**src/rtl/fir_pkg.sv**
```systemverilog
// Shared definitions for the fir_filter transmit chain.
package fir_pkg;

    localparam int DATA_W_DEF     = 16;
    localparam int FIFO_DEPTH_DEF = 4;
    localparam int CLK_DIV_DEF    = 4;

    typedef enum logic [1:0] {
        S_IDLE  = 2'd0,
        S_SHIFT = 2'd1,
        S_GAP   = 2'd2
    } ser_state_t;

endpackage

```
**src/rtl/fir_out_serializer_if.sv**
```systemverilog
// Sample handshake between fir_filter.y_out and the output serializer.
interface fir_out_serializer_if #(
    parameter int DATA_W = fir_pkg::DATA_W_DEF
);
    logic                     in_valid;
    logic signed [DATA_W-1:0] in_data;
    logic                     in_ready;

    modport master (output in_valid, output in_data, input in_ready);
    modport slave  (input in_valid, input in_data, output in_ready);
endinterface

```
**src/rtl/fir_out_serializer_sync_fifo.sv**
```systemverilog
// Small synchronous FIFO with power-of-two depth and wrapping pointers.
module sync_fifo #(
    parameter int WIDTH = 16,
    parameter int DEPTH = 4
) (
    input  logic                     clk,
    input  logic                     reset_n,
    input  logic                     push,
    input  logic [WIDTH-1:0]         push_data,
    input  logic                     pop,
    output logic [WIDTH-1:0]         head,
    output logic                     full,
    output logic                     empty,
    output logic [$clog2(DEPTH):0]   count
);
    localparam int AW = $clog2(DEPTH);
    localparam logic [AW:0] DEPTH_CNT = (AW+1)'(DEPTH);

    logic [WIDTH-1:0] mem [DEPTH];
    logic [AW-1:0]    wr_ptr;
    logic [AW-1:0]    rd_ptr;
    logic             do_push;
    logic             do_pop;

    assign full    = (count == DEPTH_CNT);
    assign empty   = (count == '0);
    assign do_push = push && !full;
    assign do_pop  = pop && !empty;
    assign head    = mem[rd_ptr];

    // Storage array; contents are don't-care until written, so no reset.
    always_ff @(posedge clk) begin
        if (do_push) begin
            mem[wr_ptr] <= push_data;
        end
    end

    // Pointer and occupancy bookkeeping; pointers wrap naturally at DEPTH.
    always_ff @(posedge clk or negedge reset_n) begin
        if (!reset_n) begin
            wr_ptr <= '0;
            rd_ptr <= '0;
            count  <= '0;
        end else begin
            if (do_push) wr_ptr <= wr_ptr + 1'b1;
            if (do_pop)  rd_ptr <= rd_ptr + 1'b1;
            case ({do_push, do_pop})
                2'b10:   count <= count + 1'b1;
                2'b01:   count <= count - 1'b1;
                default: count <= count;
            endcase
        end
    end

endmodule

```
**src/rtl/fir_out_serializer.sv**
```systemverilog
// Framed MSB-first serializer for fir_filter output samples.
//
// state   | meaning
// --------+------------------------------------------------------------
// S_IDLE  | no frame active; pops the FIFO head as soon as one exists
// S_SHIFT | shifting DATA_W bits, CLK_DIV clk cycles per bit
// S_GAP   | one silent bit period; chains straight into the next frame
module fir_out_serializer
    import fir_pkg::*;
#(
    parameter int DATA_W     = DATA_W_DEF,
    parameter int FIFO_DEPTH = FIFO_DEPTH_DEF,
    parameter int CLK_DIV    = CLK_DIV_DEF
) (
    input  logic                  clk,
    input  logic                  reset_n,
    fir_out_serializer_if.slave   in_if,
    input  logic                  clr_ovf,
    output logic                  sclk_o,
    output logic                  sdata_o,
    output logic                  fsync_o,
    output logic                  busy,
    output logic                  overflow
);
    localparam int BW  = $clog2(DATA_W);
    localparam int DVW = $clog2(CLK_DIV);
    localparam logic [BW-1:0]  BIT_LAST = BW'(DATA_W - 1);
    localparam logic [DVW-1:0] DIV_LAST = DVW'(CLK_DIV - 1);
    localparam logic [DVW-1:0] DIV_HALF = DVW'(CLK_DIV / 2);

    ser_state_t                 state;
    logic [DATA_W-1:0]          shift_reg;
    logic [BW-1:0]              bit_cnt;
    logic [DVW-1:0]             div_cnt;
    logic                       live;

    logic                       fifo_push;
    logic                       fifo_pop;
    logic [DATA_W-1:0]          fifo_head;
    logic                       fifo_full;
    logic                       fifo_empty;
    logic [$clog2(FIFO_DEPTH):0] fifo_count;
    logic                       bit_end;

    // live keeps in_ready low while reset is asserted and until the first edge after release.
    assign in_if.in_ready = live && !fifo_full;
    assign fifo_push      = in_if.in_valid && in_if.in_ready;
    assign bit_end        = (div_cnt == DIV_LAST);
    assign fifo_pop       = !fifo_empty &&
                            ((state == S_IDLE) || ((state == S_GAP) && bit_end));

    assign sdata_o  = (state == S_SHIFT) && shift_reg[DATA_W-1];
    assign sclk_o   = (state == S_SHIFT) && (div_cnt >= DIV_HALF);
    assign fsync_o  = (state == S_SHIFT) && (bit_cnt == BIT_LAST);
    assign busy     = (state != S_IDLE) || (fifo_count != '0);

    sync_fifo #(
        .WIDTH (DATA_W),
        .DEPTH (FIFO_DEPTH)
    ) u_fifo (
        .clk       (clk),
        .reset_n   (reset_n),
        .push      (fifo_push),
        .push_data (in_if.in_data),
        .pop       (fifo_pop),
        .head      (fifo_head),
        .full      (fifo_full),
        .empty     (fifo_empty),
        .count     (fifo_count)
    );

    // Ready qualifier: becomes 1 on the first edge after reset release.
    always_ff @(posedge clk or negedge reset_n) begin
        if (!reset_n) live <= 1'b0;
        else          live <= 1'b1;
    end

    // Sticky drop flag; a new drop in the same cycle as clr_ovf keeps it set.
    always_ff @(posedge clk or negedge reset_n) begin
        if (!reset_n) begin
            overflow <= 1'b0;
        end else if (in_if.in_valid && !in_if.in_ready) begin
            overflow <= 1'b1;
        end else if (clr_ovf) begin
            overflow <= 1'b0;
        end
    end

    // Frame sequencer: bit divider, shift register and IDLE/SHIFT/GAP control.
    always_ff @(posedge clk or negedge reset_n) begin
        if (!reset_n) begin
            state     <= S_IDLE;
            shift_reg <= '0;
            bit_cnt   <= '0;
            div_cnt   <= '0;
        end else begin
            case (state)
                S_IDLE: begin
                    if (!fifo_empty) begin
                        shift_reg <= fifo_head;
                        bit_cnt   <= BIT_LAST;
                        div_cnt   <= '0;
                        state     <= S_SHIFT;
                    end
                end
                S_SHIFT: begin
                    if (bit_end) begin
                        div_cnt <= '0;
                        if (bit_cnt == '0) begin
                            state <= S_GAP;
                        end else begin
                            shift_reg <= {shift_reg[DATA_W-2:0], 1'b0};
                            bit_cnt   <= bit_cnt - 1'b1;
                        end
                    end else begin
                        div_cnt <= div_cnt + 1'b1;
                    end
                end
                S_GAP: begin
                    if (bit_end) begin
                        div_cnt <= '0;
                        if (!fifo_empty) begin
                            shift_reg <= fifo_head;
                            bit_cnt   <= BIT_LAST;
                            state     <= S_SHIFT;
                        end else begin
                            state <= S_IDLE;
                        end
                    end else begin
                        div_cnt <= div_cnt + 1'b1;
                    end
                end
                default: state <= S_IDLE;
            endcase
        end
    end

endmodule

```
**src/flat_wrapper.sv**
```systemverilog
// flat-port wrapper written by rule: the top's interface ports become plain ports
module fir_out_serializer_flat import fir_pkg::*;
#(
    parameter int DATA_W     = DATA_W_DEF,
    parameter int FIFO_DEPTH = FIFO_DEPTH_DEF,
    parameter int CLK_DIV    = CLK_DIV_DEF
)
  (clk, reset_n, clr_ovf, sclk_o, sdata_o, fsync_o, busy, overflow, in_if_in_valid, in_if_in_data, in_if_in_ready);
  fir_out_serializer_if #(.DATA_W(DATA_W)) in_if_i ();
  input  logic clk;
  input  logic reset_n;
  input  logic clr_ovf;
  output logic sclk_o;
  output logic sdata_o;
  output logic fsync_o;
  output logic busy;
  output logic overflow;
  input wire logic [$bits(in_if_i.in_valid)-1:0] in_if_in_valid;
  input wire logic [$bits(in_if_i.in_data)-1:0] in_if_in_data;
  output wire logic [$bits(in_if_i.in_ready)-1:0] in_if_in_ready;
  assign in_if_i.in_valid = in_if_in_valid;
  assign in_if_i.in_data = in_if_in_data;
  assign in_if_in_ready = in_if_i.in_ready;
  fir_out_serializer #(.DATA_W(DATA_W), .FIFO_DEPTH(FIFO_DEPTH), .CLK_DIV(CLK_DIV)) u_core (.clk(clk), .reset_n(reset_n), .in_if(in_if_i), .clr_ovf(clr_ovf), .sclk_o(sclk_o), .sdata_o(sdata_o), .fsync_o(fsync_o), .busy(busy), .overflow(overflow));
endmodule
```
**config.mk**
```make
export PLATFORM = asap7
export DESIGN_NAME = fir_out_serializer_flat
export DESIGN_NICKNAME = d
export VERILOG_FILES = /design/src/rtl/fir_pkg.sv /design/src/rtl/fir_out_serializer_if.sv /design/src/rtl/fir_out_serializer_sync_fifo.sv /design/src/rtl/fir_out_serializer.sv /design/src/flat_wrapper.sv
export SDC_FILE = /design/constraint.sdc
export NUM_CORES = 1
export LEC_CHECK = 0
export BUFFER_PORTS_ARGS = -buffer_cell BUFx4_ASAP7_75t_R
export CORE_MARGIN = 1
export CORE_UTILIZATION = 30
export CORNER = BC
export CTS_BUF_LIST = BUFx16f_ASAP7_75t_R
export DETAILED_ROUTE_END_ITERATION = 8
export PLACE_DENSITY = 0.57
export SYNTH_ARGS = -nofsm -noshare
export SYNTH_HDL_FRONTEND = slang
export SYNTH_SLANG_ARGS = --single-unit
```
**constraint.sdc**
```tcl
# times in ps, capacitances in fF
create_clock -name clk -period 500 [get_ports clk]
set_input_delay 75 -clock clk [delete_from_list [all_inputs] [get_ports clk]]
set_output_delay 75 -clock clk [all_outputs]
set_load 5 [all_outputs]
```
==> flow_summary.toml, run 1 <==
[outcome]
status = "completed"

[drt]
dr.pass1.iters = 6
post-route-drc-count = 0
routedWlPerCell_um = 2.17
wl_m4_um = 113
vias_per_cell = 7.22
ant_nets = 0
dr_wl_m3_um = 755
m2_length_um = 643
first_iter_violations = 167
vias = 5157
routed_wl_um = 1550

[power_and_ir_drop]
power.internal_uw = 1090
worst_ir_drop_vdd_v = 0.00473
clock_power_share = 0.177
pwr-share-comb = 0.453
swShare = 0.358
power_density_nw_per_um2 = 20900
total_leakage_power_uw = 0.0455
p_sw_uw = 612
seqPwrFrac = 0.370

[synth]
synthesis.instances = 568
async_flop_share = 0.340
synth_comb_area_leader = "compound AO/OA/AOI/OAI gates"
ys_ff_latch = 97
ys_seq_area_frac = 0.418
avgSynthCellArea_um2 = 0.131
ys.flop_type = "DFFHQNx1"
netlist_area_um2 = 74.7
synthSimpleGateAreaFrac = 0.216
yosys.cell_types.count = 39
synth_compound_gate_area_share = 0.238
synthXorXnorAreaFrac = 0.0131
yosys_warnings = 1
synthAdderAreaFrac = 0

[placed_design]
gp_congestion = 0.532
numPortBuffers = 25
dpl.cell_count = 698
dp_hpwl_um = 943

[cells_and_area]
layout_common_cells = "101 x INVx1, 64 x DFFHQNx1, 51 x AO21x1"
finalNetCount = 613
largest_register_ffs = 64
layout_commonest_cell = "INVx1"
multi_input_area_um2 = 34.9
drive_above_1_share = 0.256
register_area_um2 = 31.2
syn_to_final_growth_pct = 9.34
nFillCells = 1120
final_util = 0.332
n_antenna_cell = 0
fin_cells = 714

[timing]
slew_headroom = 0.360
setup_viol = 0
fmax_mhz = 2920
rsz0062_at_grt = "no"
hold_viol_final = 0
period_share = 0.685
period_minus_slack_ps = 343
worst_pin_slew_ps = 205
fin_worst_skew_ps = 4.57
final.setup.tns_ps = 0
drv_slew = 0

[clock_tree]
clk_latency_ps = 40
clk_pin_slew_ps = 9
holdBufCountCts = 0
post-cts-setup-buffer-count = 0
cts.sinks = 97
cts_buffers = 9
cts_tree = "built"
clockBufferDepth = 2
post_cts_resized = 0
root_buffer = "BUFx16f"
cts_max_level = 3

[hold_path]
holdCritPathClass = "register to register"

[die]
core.rowCount = 58
die-area_um2 = 316
core_um2 = 246
ios = 26
die_h_um = 17.8
initial_core_util = 0.303
die_x_um = 17.8

[worst_setup_path]
cp-end-kind = "primary output"
timing.critical_path.mode_cell = "INVx1"
cp.required_ps = 425
path_cells = "INVx1 > NAND2x1 > OR5x1 > INVx1 > BUFx4"
slowest_stage = "DFFASRHQNx1"
r2r_setup_slack_ps = 222
crit_path_start_kind = "register"
slowest_delay_ps = 93
path_max_fanout = 24
setup.worst_path.class = "register to primary output"
worstPathArrival_ps = 268

[global_route]
grt_max_degree = 64
grt-ovfl-total = 0
grt_pass1_vias = 4813
grt_pass1_wl_um = 2450
grt_usage = 0.0590

[flow_run]
cap_viol_max_count = 0
==> through the flow <==
step | total power [uW] | setup WS [ps] | cell area (um2) | hold WS [ps]
2_1_floorplan | 1350 | 277 | 76.1 | 35.2
3_3_place_gp | 1400 | 201 | 78.1 | 36.0
3_5_place_dp | 1410 | 199 | 78.1 | 36.3
4_1_cts | 1710 | 156 | 81.6 | 36.6
5_1_grt | 1760 | 150 | 81.6 | 38.1
6_report | 1710 | 157 | 81.6 | 36.3
==> cell type report <==
| type | count | share of cell area |
|---|---|---|
| multi-input cells | 324 | 0.427 |
| flip-flops and latches | 97 | 0.382 |
| inverters | 99 | 0.0534 |
| well taps | 116 | 0.0414 |
| clock buffers | 10 | 0.0393 |
| repair buffers | 28 | 0.0345 |
| tie cells | 34 | 0.0182 |
| clock inverters | 6 | 0.00375 |
==> worst max-delay path, delay by kind of cell (launching register included) <==
kind	cells	cell delay, ps
buf+inv	3	74
flops	1	93
simple gates	2	61
==> layer usage <==
layer | track usage | part of all wire | up-vias
M1 | - | - | 1979
M2 | 0.142 | 0.42 | 2892
M3 | 0.118 | 0.49 | 251
M4 | 0.0124 | 0.073 | 33
M5 | 0.0156 | 0.023 | 2
M6 | 0 | 0.00065 | 0
M7 | 0 | 0 | -
==> final timing paths <==
kind | start | end | cells after the start
max | u_core.state[0] | fsync_o | 5
min | u_core.u_fifo.mem[1][13] | u_core.u_fifo.mem[1][13] | 1
max reg2reg | u_core.u_fifo.wr_ptr[0] | u_core.u_fifo.mem[0][0] | 4
min reg2reg | u_core.u_fifo.mem[1][13] | u_core.u_fifo.mem[1][13] | 1
max in group asynchronous | reset_n | u_core.state[1] | 1
min in group asynchronous | reset_n | u_core.u_fifo.wr_ptr[0] | 1
==> kinds of logic after synthesis <==
kind of cell,after synthesis
buf+inv,146
xor+xnor,6
simple gates,165
other cells,1
flops,97
compound gates,153
==> cells in the mapped netlist, types with 2 or more instances <==
cell         instances  share of area
BUFx2               27          0.026
AND3x1               9          0.011
DFFHQNx1            64           0.25
BUFx3               10          0.012
AO21x1              51          0.060
XNOR2x2              5          0.011
OAI22x1              3         0.0059
OAI21x1              2         0.0031
BUFx4f               4         0.0062
NOR2x2               2         0.0039
INVx1               98          0.057
AOI21x1              6         0.0094
OA21x2              35          0.048
OA31x2              15          0.044
BUFx6f               6          0.012
OR3x2                3         0.0041
NOR2x1               2         0.0023
OR5x1                2         0.0031
OR4x1               18          0.025
NAND2x1             34          0.040
DFFASRHQNx1         33           0.17
OR3x1               33          0.039
AND4x1              49          0.067
AND2x2               7         0.0082
OA211x2             36          0.056
==> power groups by stage <==
stage          logic, uW  registers [uW]  clock network, uW
2_1_floorplan        735             614                  0
3_5_place_dp         765             640                  0
6_report             773             631                303
4_1_cts              768             633                305
5_1_grt              805             640                313
3_3_place_gp         760             637                  0
Note: power is estimated with default switching activity, not from simulation.
==> run 2: changes to the inputs <==
Settings changed: ABC_AREA from default to 1, PLACE_DENSITY 0.57 to 0.59.
Clock period 500 ps to 290 ps, I/O delays scaled along.
==> run 2 against run 1 <==
  * Critical path depth is the same
  * Die area shrank 2.5%
  * Count of clock-buffer cells in the layout shrank 1
  * Cell count shrank 5.5%
  * Global-route usage shrank 0.98 points
  * Flip-flop and latch count is the same
  * Largest cell class unchanged
  * Largest power group unchanged
==> flow_summary.toml, run 2 <==
[die]
die_h_um = 17.6
ios = 26
initial_core_util = 0.304
core.rowCount = 57
die_x_um = 17.6
die-area_um2 = 308
core_um2 = 239

[worst_setup_path]
cp-startpoint = "u_core.state[0]"
worstPathArrival_ps = 210
rr_worst_depth = 7
r2r_setup_slack_ps = 50
cp-end-kind = "primary output"
cp.required_ps = 247
crit_path_start_kind = "register"
setup.worst_path.class = "register to primary output"
r2r-end = "u_core.shift_reg[2]"
rr_startpoint = "u_core.state[0]"
path_max_fanout = 11
cp-endpoint = "sclk_o"

[synth]
yosysTopAreaCell = "DFFHQNx1"
netlist_area_um2 = 72.6
ys_ff_latch = 97
avgSynthCellArea_um2 = 0.143
yosys-top-cells-count = "135 x OAI21x1, 70 x NAND2x1, 64 x DFFHQNx1"
yosysMostFrequentCell = "OAI21x1"
yosys_warnings = 1
synthesis.instances = 507
synth_top_area_frac = 0.257
async_flop_share = 0.340
yosys.cell_types.count = 28
synth_area_leaders = "DFFHQNx1 26%, OAI21x1 22%, DFFASRHQNx1 17%"
ys_seq_area_frac = 0.430
ys.flop_type = "DFFHQNx1"

[cells_and_area]
fin_cells = 675
n_antenna_cell = 0
largest_register_ffs = 64
syn_to_final_growth_pct = 11.9
fin_area_um2 = 81.2
drive_above_1_share = 0.128
finalNetCount = 576
layout_common_cells = "135 x OAI21x1, 70 x NAND2x1, 64 x DFFHQNx1"
layout_commonest_cell = "OAI21x1"

[drt]
dr_wl_m3_um = 568
routedWlPerCell_um = 1.66
post-route-drc-count = 0
wl_m4_um = 52
ant_nets = 0
dr.pass1.iters = 3
routed_wl_um = 1120
m2_length_um = 467
vias = 4251
first_iter_violations = 53
vias_per_cell = 6.30

[power_and_ir_drop]
clock_power_share = 0.159
pwr-share-comb = 0.445
total_leakage_power_uw = 0.0421
swShare = 0.421
seqPwrFrac = 0.396
power_density_nw_per_um2 = 37700
totalPowerFinal_uw = 3060
p_sw_uw = 1290
power.internal_uw = 1770
worst_ir_drop_vdd_v = 0.00860

[placed_design]
numPortBuffers = 25
place_area_um2 = 77.9
gp_congestion = 0.540
dp_hpwl_um = 815
dpl.cell_count = 659

[timing]
period_share = 0.876
slew_headroom = 0.640
period_minus_slack_ps = 254
rsz0062_at_grt = "no"
drv_slew = 0
fin_worst_skew_ps = 3.16
final.setup.tns_ps = 0
fmax_mhz = 3940
setup_viol = 0
holdWs_ps = 16.2
hold_viol_final = 0
worst_pin_slew_ps = 115

[clock_tree]
clockBufferDepth = 2
clk_pin_slew_ps = 9
post_cts_resized = 0
cts_buffers = 9
holdBufCountCts = 0
cts_tree = "built"
post-cts-setup-buffer-count = 0
root_buffer = "BUFx16f"
cts.sinks = 97
cts_max_level = 3
clk_latency_ps = 38

[global_route]
grt_pass1_vias = 4011
grt_pass1_wl_um = 1930
grt_usage = 0.0492
grt_max_degree = 40
grt-ovfl-total = 0

[hold_path]
holdCritPathClass = "input pin to register"
hold_path_startpoint = "clr_ovf"

[flow_run]
cap_viol_max_count = 0

[outcome]
status = "completed"
[run 2: cell count changes after synthesis, moves of 18 or more]
cell     change
OAI21x1    +133
INVx1       -63
NOR2x1      +57
AND4x1      -48
AO21x1      -42
NAND2x1     +36
OA211x2     -36
OA21x2      -34
OR3x1       -33
AOI21x1     +27
BUFx2       -18
[run 2: cells by family after synthesis]
group | Yosys count | share of synthesized area
flip-flops | 97 | 0.430
AO/OA/AOI/OAI | 180 | 0.286
AND/OR/NAND/NOR | 152 | 0.198
XOR/XNOR | 7 | 0.0155
other | 1 | 0.000603
buffers and inverters | 70 | 0.0699
[run 2: critical path, cell delays in order (launching register included)]
cell and delay (ps):
DFFASRHQNx1 62, NOR2x1 22, BUFx3 28, INVx2 24, NOR2x1 10, BUFx4 23
[run 2: worst min path at each step]
stage | end | cells after the start | slack [ps]
global placement | u_core.u_fifo.mem[3][0] | 1 | 34
detailed placement | u_core.u_fifo.mem[2][5] | 1 | 35
CTS | u_core.overflow | 2 | 14
global route | u_core.shift_reg[10] | 1 | 13
finish | u_core.overflow | 2 | 16
floorplan | u_core.bit_cnt[0] | 0 | 27
[run 2: area by class of cell]
cell class                      count  area (um2)
Clock buffer                        9        2.89
Clock inverter                      7       0.379
Fill cell                        1139         157
Inverter                           37        1.66
Multi-Input combinational cell    339        36.3
Sequential cell                    97        31.2
Tap cell                          114        3.32
Tie cell                           34        1.49
Timing Repair Buffer               38        3.98
[run 2: power by group through the flow]
stage / Sequential (uW) / Combinational, uW / Clock (uW)
floorplan: 1190 / 1290 / 0
global placement: 1220 / 1350 / 0
detailed placement: 1230 / 1370 / 0
CTS: 1220 / 1370 / 494
global route: 1230 / 1440 / 510
finish: 1210 / 1360 / 488
[run 2: stage by stage]
| step | setup slack (ps) | util |
|---|---|---|
| after CTS | 30.6 | 0.340 |
| after floorplan | 78.5 | - |
| final | 36.1 | 0.340 |
| after global routing | 22.6 | 0.340 |
| after global placement | 66.8 | 0.327 |
| after detailed placement | 63.1 | 0.327 |
[run 2: layer usage]
layer,global-route usage,vias to the layer above,share of wire
M1,-,1713,-
M2,0.113,2410,0.42
M3,0.0984,101,0.51
M4,0.00949,27,0.046
M5,0.0197,0,0.030
M6,0,0,0
M7,0,-,0
==> run 3: changes to the inputs <==
Settings changed: BUFFER_PORTS_ARGS -buffer_cell BUFx4_ASAP7_75t_R to default, CAP_MARGIN from default to 20, DONT_BUFFER_PORTS from default to 1, PLACE_DENSITY 0.59 to 0.58.
==> run 3 against run 2 <==
  * Sequential share of layout area increased by 0.98 points
  * Register-to-register slack hardly changed
  * Sequential power barely moved
==> flow_summary.toml, run 3 (synthesis gave the netlist of run 2 again) <==
[global_route]
grt_pass1_wl_um = 1950
grt_pass1_vias = 3940
grt_usage = 0.0506
grt_max_degree = 40
grt-ovfl-total = 0

[drt]
vias = 4117
routedWlPerCell_um = 1.83
post-route-drc-count = 0
dr.pass1.iters = 2
first_iter_violations = 81
top_layer_used = "M5"
routed_wl_um = 1200
vias_per_cell = 6.27
dr_wl_m3_um = 585
ant_nets = 0
m2_length_um = 508
wl_m4_um = 56

[hold_path]
hold_path_startpoint = "in_if_in_data[3]"
hold_end = "u_core.u_fifo.mem[2][3]"
hold_path_depth = 2
holdCritPathClass = "input pin to register"

[die]
initial_core_util = 0.304
core.rowCount = 57
die_x_um = 17.6
core_um2 = 239
die_h_um = 17.6
die-area_um2 = 308
ios = 26

[cells_and_area]
nFillCells = 1108
n_antenna_cell = 0
fin_area_um2 = 79.1
layout_common_cells = "135 x OAI21x1, 70 x NAND2x1, 64 x DFFHQNx1"
largest_register_ffs = 64
fin_cells = 657
final_util = 0.332
drive_above_1_share = 0.0976
layout_commonest_cell = "OAI21x1"
finalNetCount = 558
syn_to_final_growth_pct = 9.08

[clock_tree]
clk_latency_ps = 38
cts_max_level = 3
clockBufferDepth = 2
post_cts_resized = 0
cts_tree = "built"
cts_buffers = 9
cts.sinks = 97
clk_pin_slew_ps = 10
root_buffer = "BUFx16f"

[worst_setup_path]
cp.required_ps = 311
rr_startpoint = "u_core.u_fifo.count[0]"
worstPathArrival_ps = 261
setup.worst_path.class = "register to register"
slowest_delay_ps = 58
r2r_setup_slack_ps = 49
r2r-end = "u_core.shift_reg[3]"
slowest_stage = "DFFASRHQNx1"
timing.critical_path.mode_cell = "OAI21x1"
rr_worst_depth = 7
crit_path_start_kind = "register"
cp-end-kind = "register"
path_max_fanout = 39
path_cells = "NAND2x2 > INVx1 > AO21x1 > AOI21x1 > BUFx6f > OAI21x1 > OAI21x1"

[power_and_ir_drop]
clock_power_share = 0.159
p_sw_uw = 1280
seqPwrFrac = 0.395
pwr-share-comb = 0.446
worst_ir_drop_vdd_v = 0.0107
total_leakage_power_uw = 0.0406
power.internal_uw = 1760
power_density_nw_per_um2 = 38400
swShare = 0.422

[outcome]
status = "completed"

[placed_design]
dp_hpwl_um = 860
gp_congestion = 0.513
numPortBuffers = 0
place_area_um2 = 75.8
dpl.cell_count = 639

[timing]
worst_pin_slew_ps = 128
rsz0062_at_grt = "no"
fmax_mhz = 4150
setup_viol = 0
period_share = 0.830
hold_viol_final = 0
drv_slew = 0
fin_worst_skew_ps = 3.19
final.setup.tns_ps = 0
period_minus_slack_ps = 241
slew_headroom = 0.599

[flow_run]
cap_viol_max_count = 0
## run 3: changes by cell type in the layout (fill, tap and decap cells not counted)
cell | previous run | this run
BUFx2 | 0 | 2
BUFx3 | 8 | 13
BUFx4 | 25 | 0
INVx1 | 38 | 39
INVx4 | 1 | 0
## run 3: worst max path at each step
stage | cells after the start | from | to | slack, ps
after floorplan | 5 | u_core.state[1] | fsync_o | 78
after global placement | 8 | u_core.u_fifo.count[1] | u_core.u_fifo.mem[3][2] | 58
after detailed placement | 8 | u_core.u_fifo.count[1] | u_core.u_fifo.mem[3][2] | 55
after CTS | 7 | u_core.u_fifo.count[0] | u_core.u_fifo.mem[0][14] | 56
after global routing | 7 | u_core.u_fifo.count[0] | u_core.u_fifo.mem[2][15] | 48
final | 7 | u_core.u_fifo.count[0] | u_core.shift_reg[3] | 49
## run 3: layout make-up
type                    count  area (um2)  share of cell area
clock buffers               9        2.89              0.0365
clock inverters             7       0.335             0.00424
inverters                  37        1.66              0.0210
multi-input cells         339        36.3               0.458
flip-flops and latches     97        31.2               0.394
well taps                 114        3.32              0.0420
tie cells                  34        1.49              0.0188
repair buffers             20        2.01              0.0254
## run 3: worst max-delay path, delay by kind of cell, from the launching register on
family	cells	cell delay, ps
compound gates	4	62
buf+inv	2	39
flops	1	58
simple gates	1	25
## run 3: per-stage QoR
stage          power, uW  setup slack, ps  hold WS (ps)
2_1_floorplan       2480             78.5          26.6
3_3_place_gp        2560             57.6          32.7
3_5_place_dp        2570             54.7          30.8
4_1_cts             3060             56.0          4.14
5_1_grt             3160             48.3          5.09
6_report            3040             49.3          6.58
## run 3: metal layers
layer | up-vias | GRT usage
M1 | 1677 | -
M2 | 2308 | 0.116
M3 | 104 | 0.0976
M4 | 28 | 0.0124
M5 | 0 | 0.0218
M6 | 0 | 0
M7 | - | 0
## run 3: power by group through the flow
stage	Clock [uW]	Sequential, uW	Combinational (uW)
floorplan	0	1190	1290
global placement	0	1210	1340
detailed placement	0	1220	1360
CTS	489	1200	1360
global route	506	1220	1430
finish	485	1200	1360
## run 3: timing repair
| item | in CTS | in global routing |
|---|---|---|
| setup buffers | 0 | 0 |
| endpoints found under the hold margin | 34 | 0 |
| hold buffers | 2 | 0 |
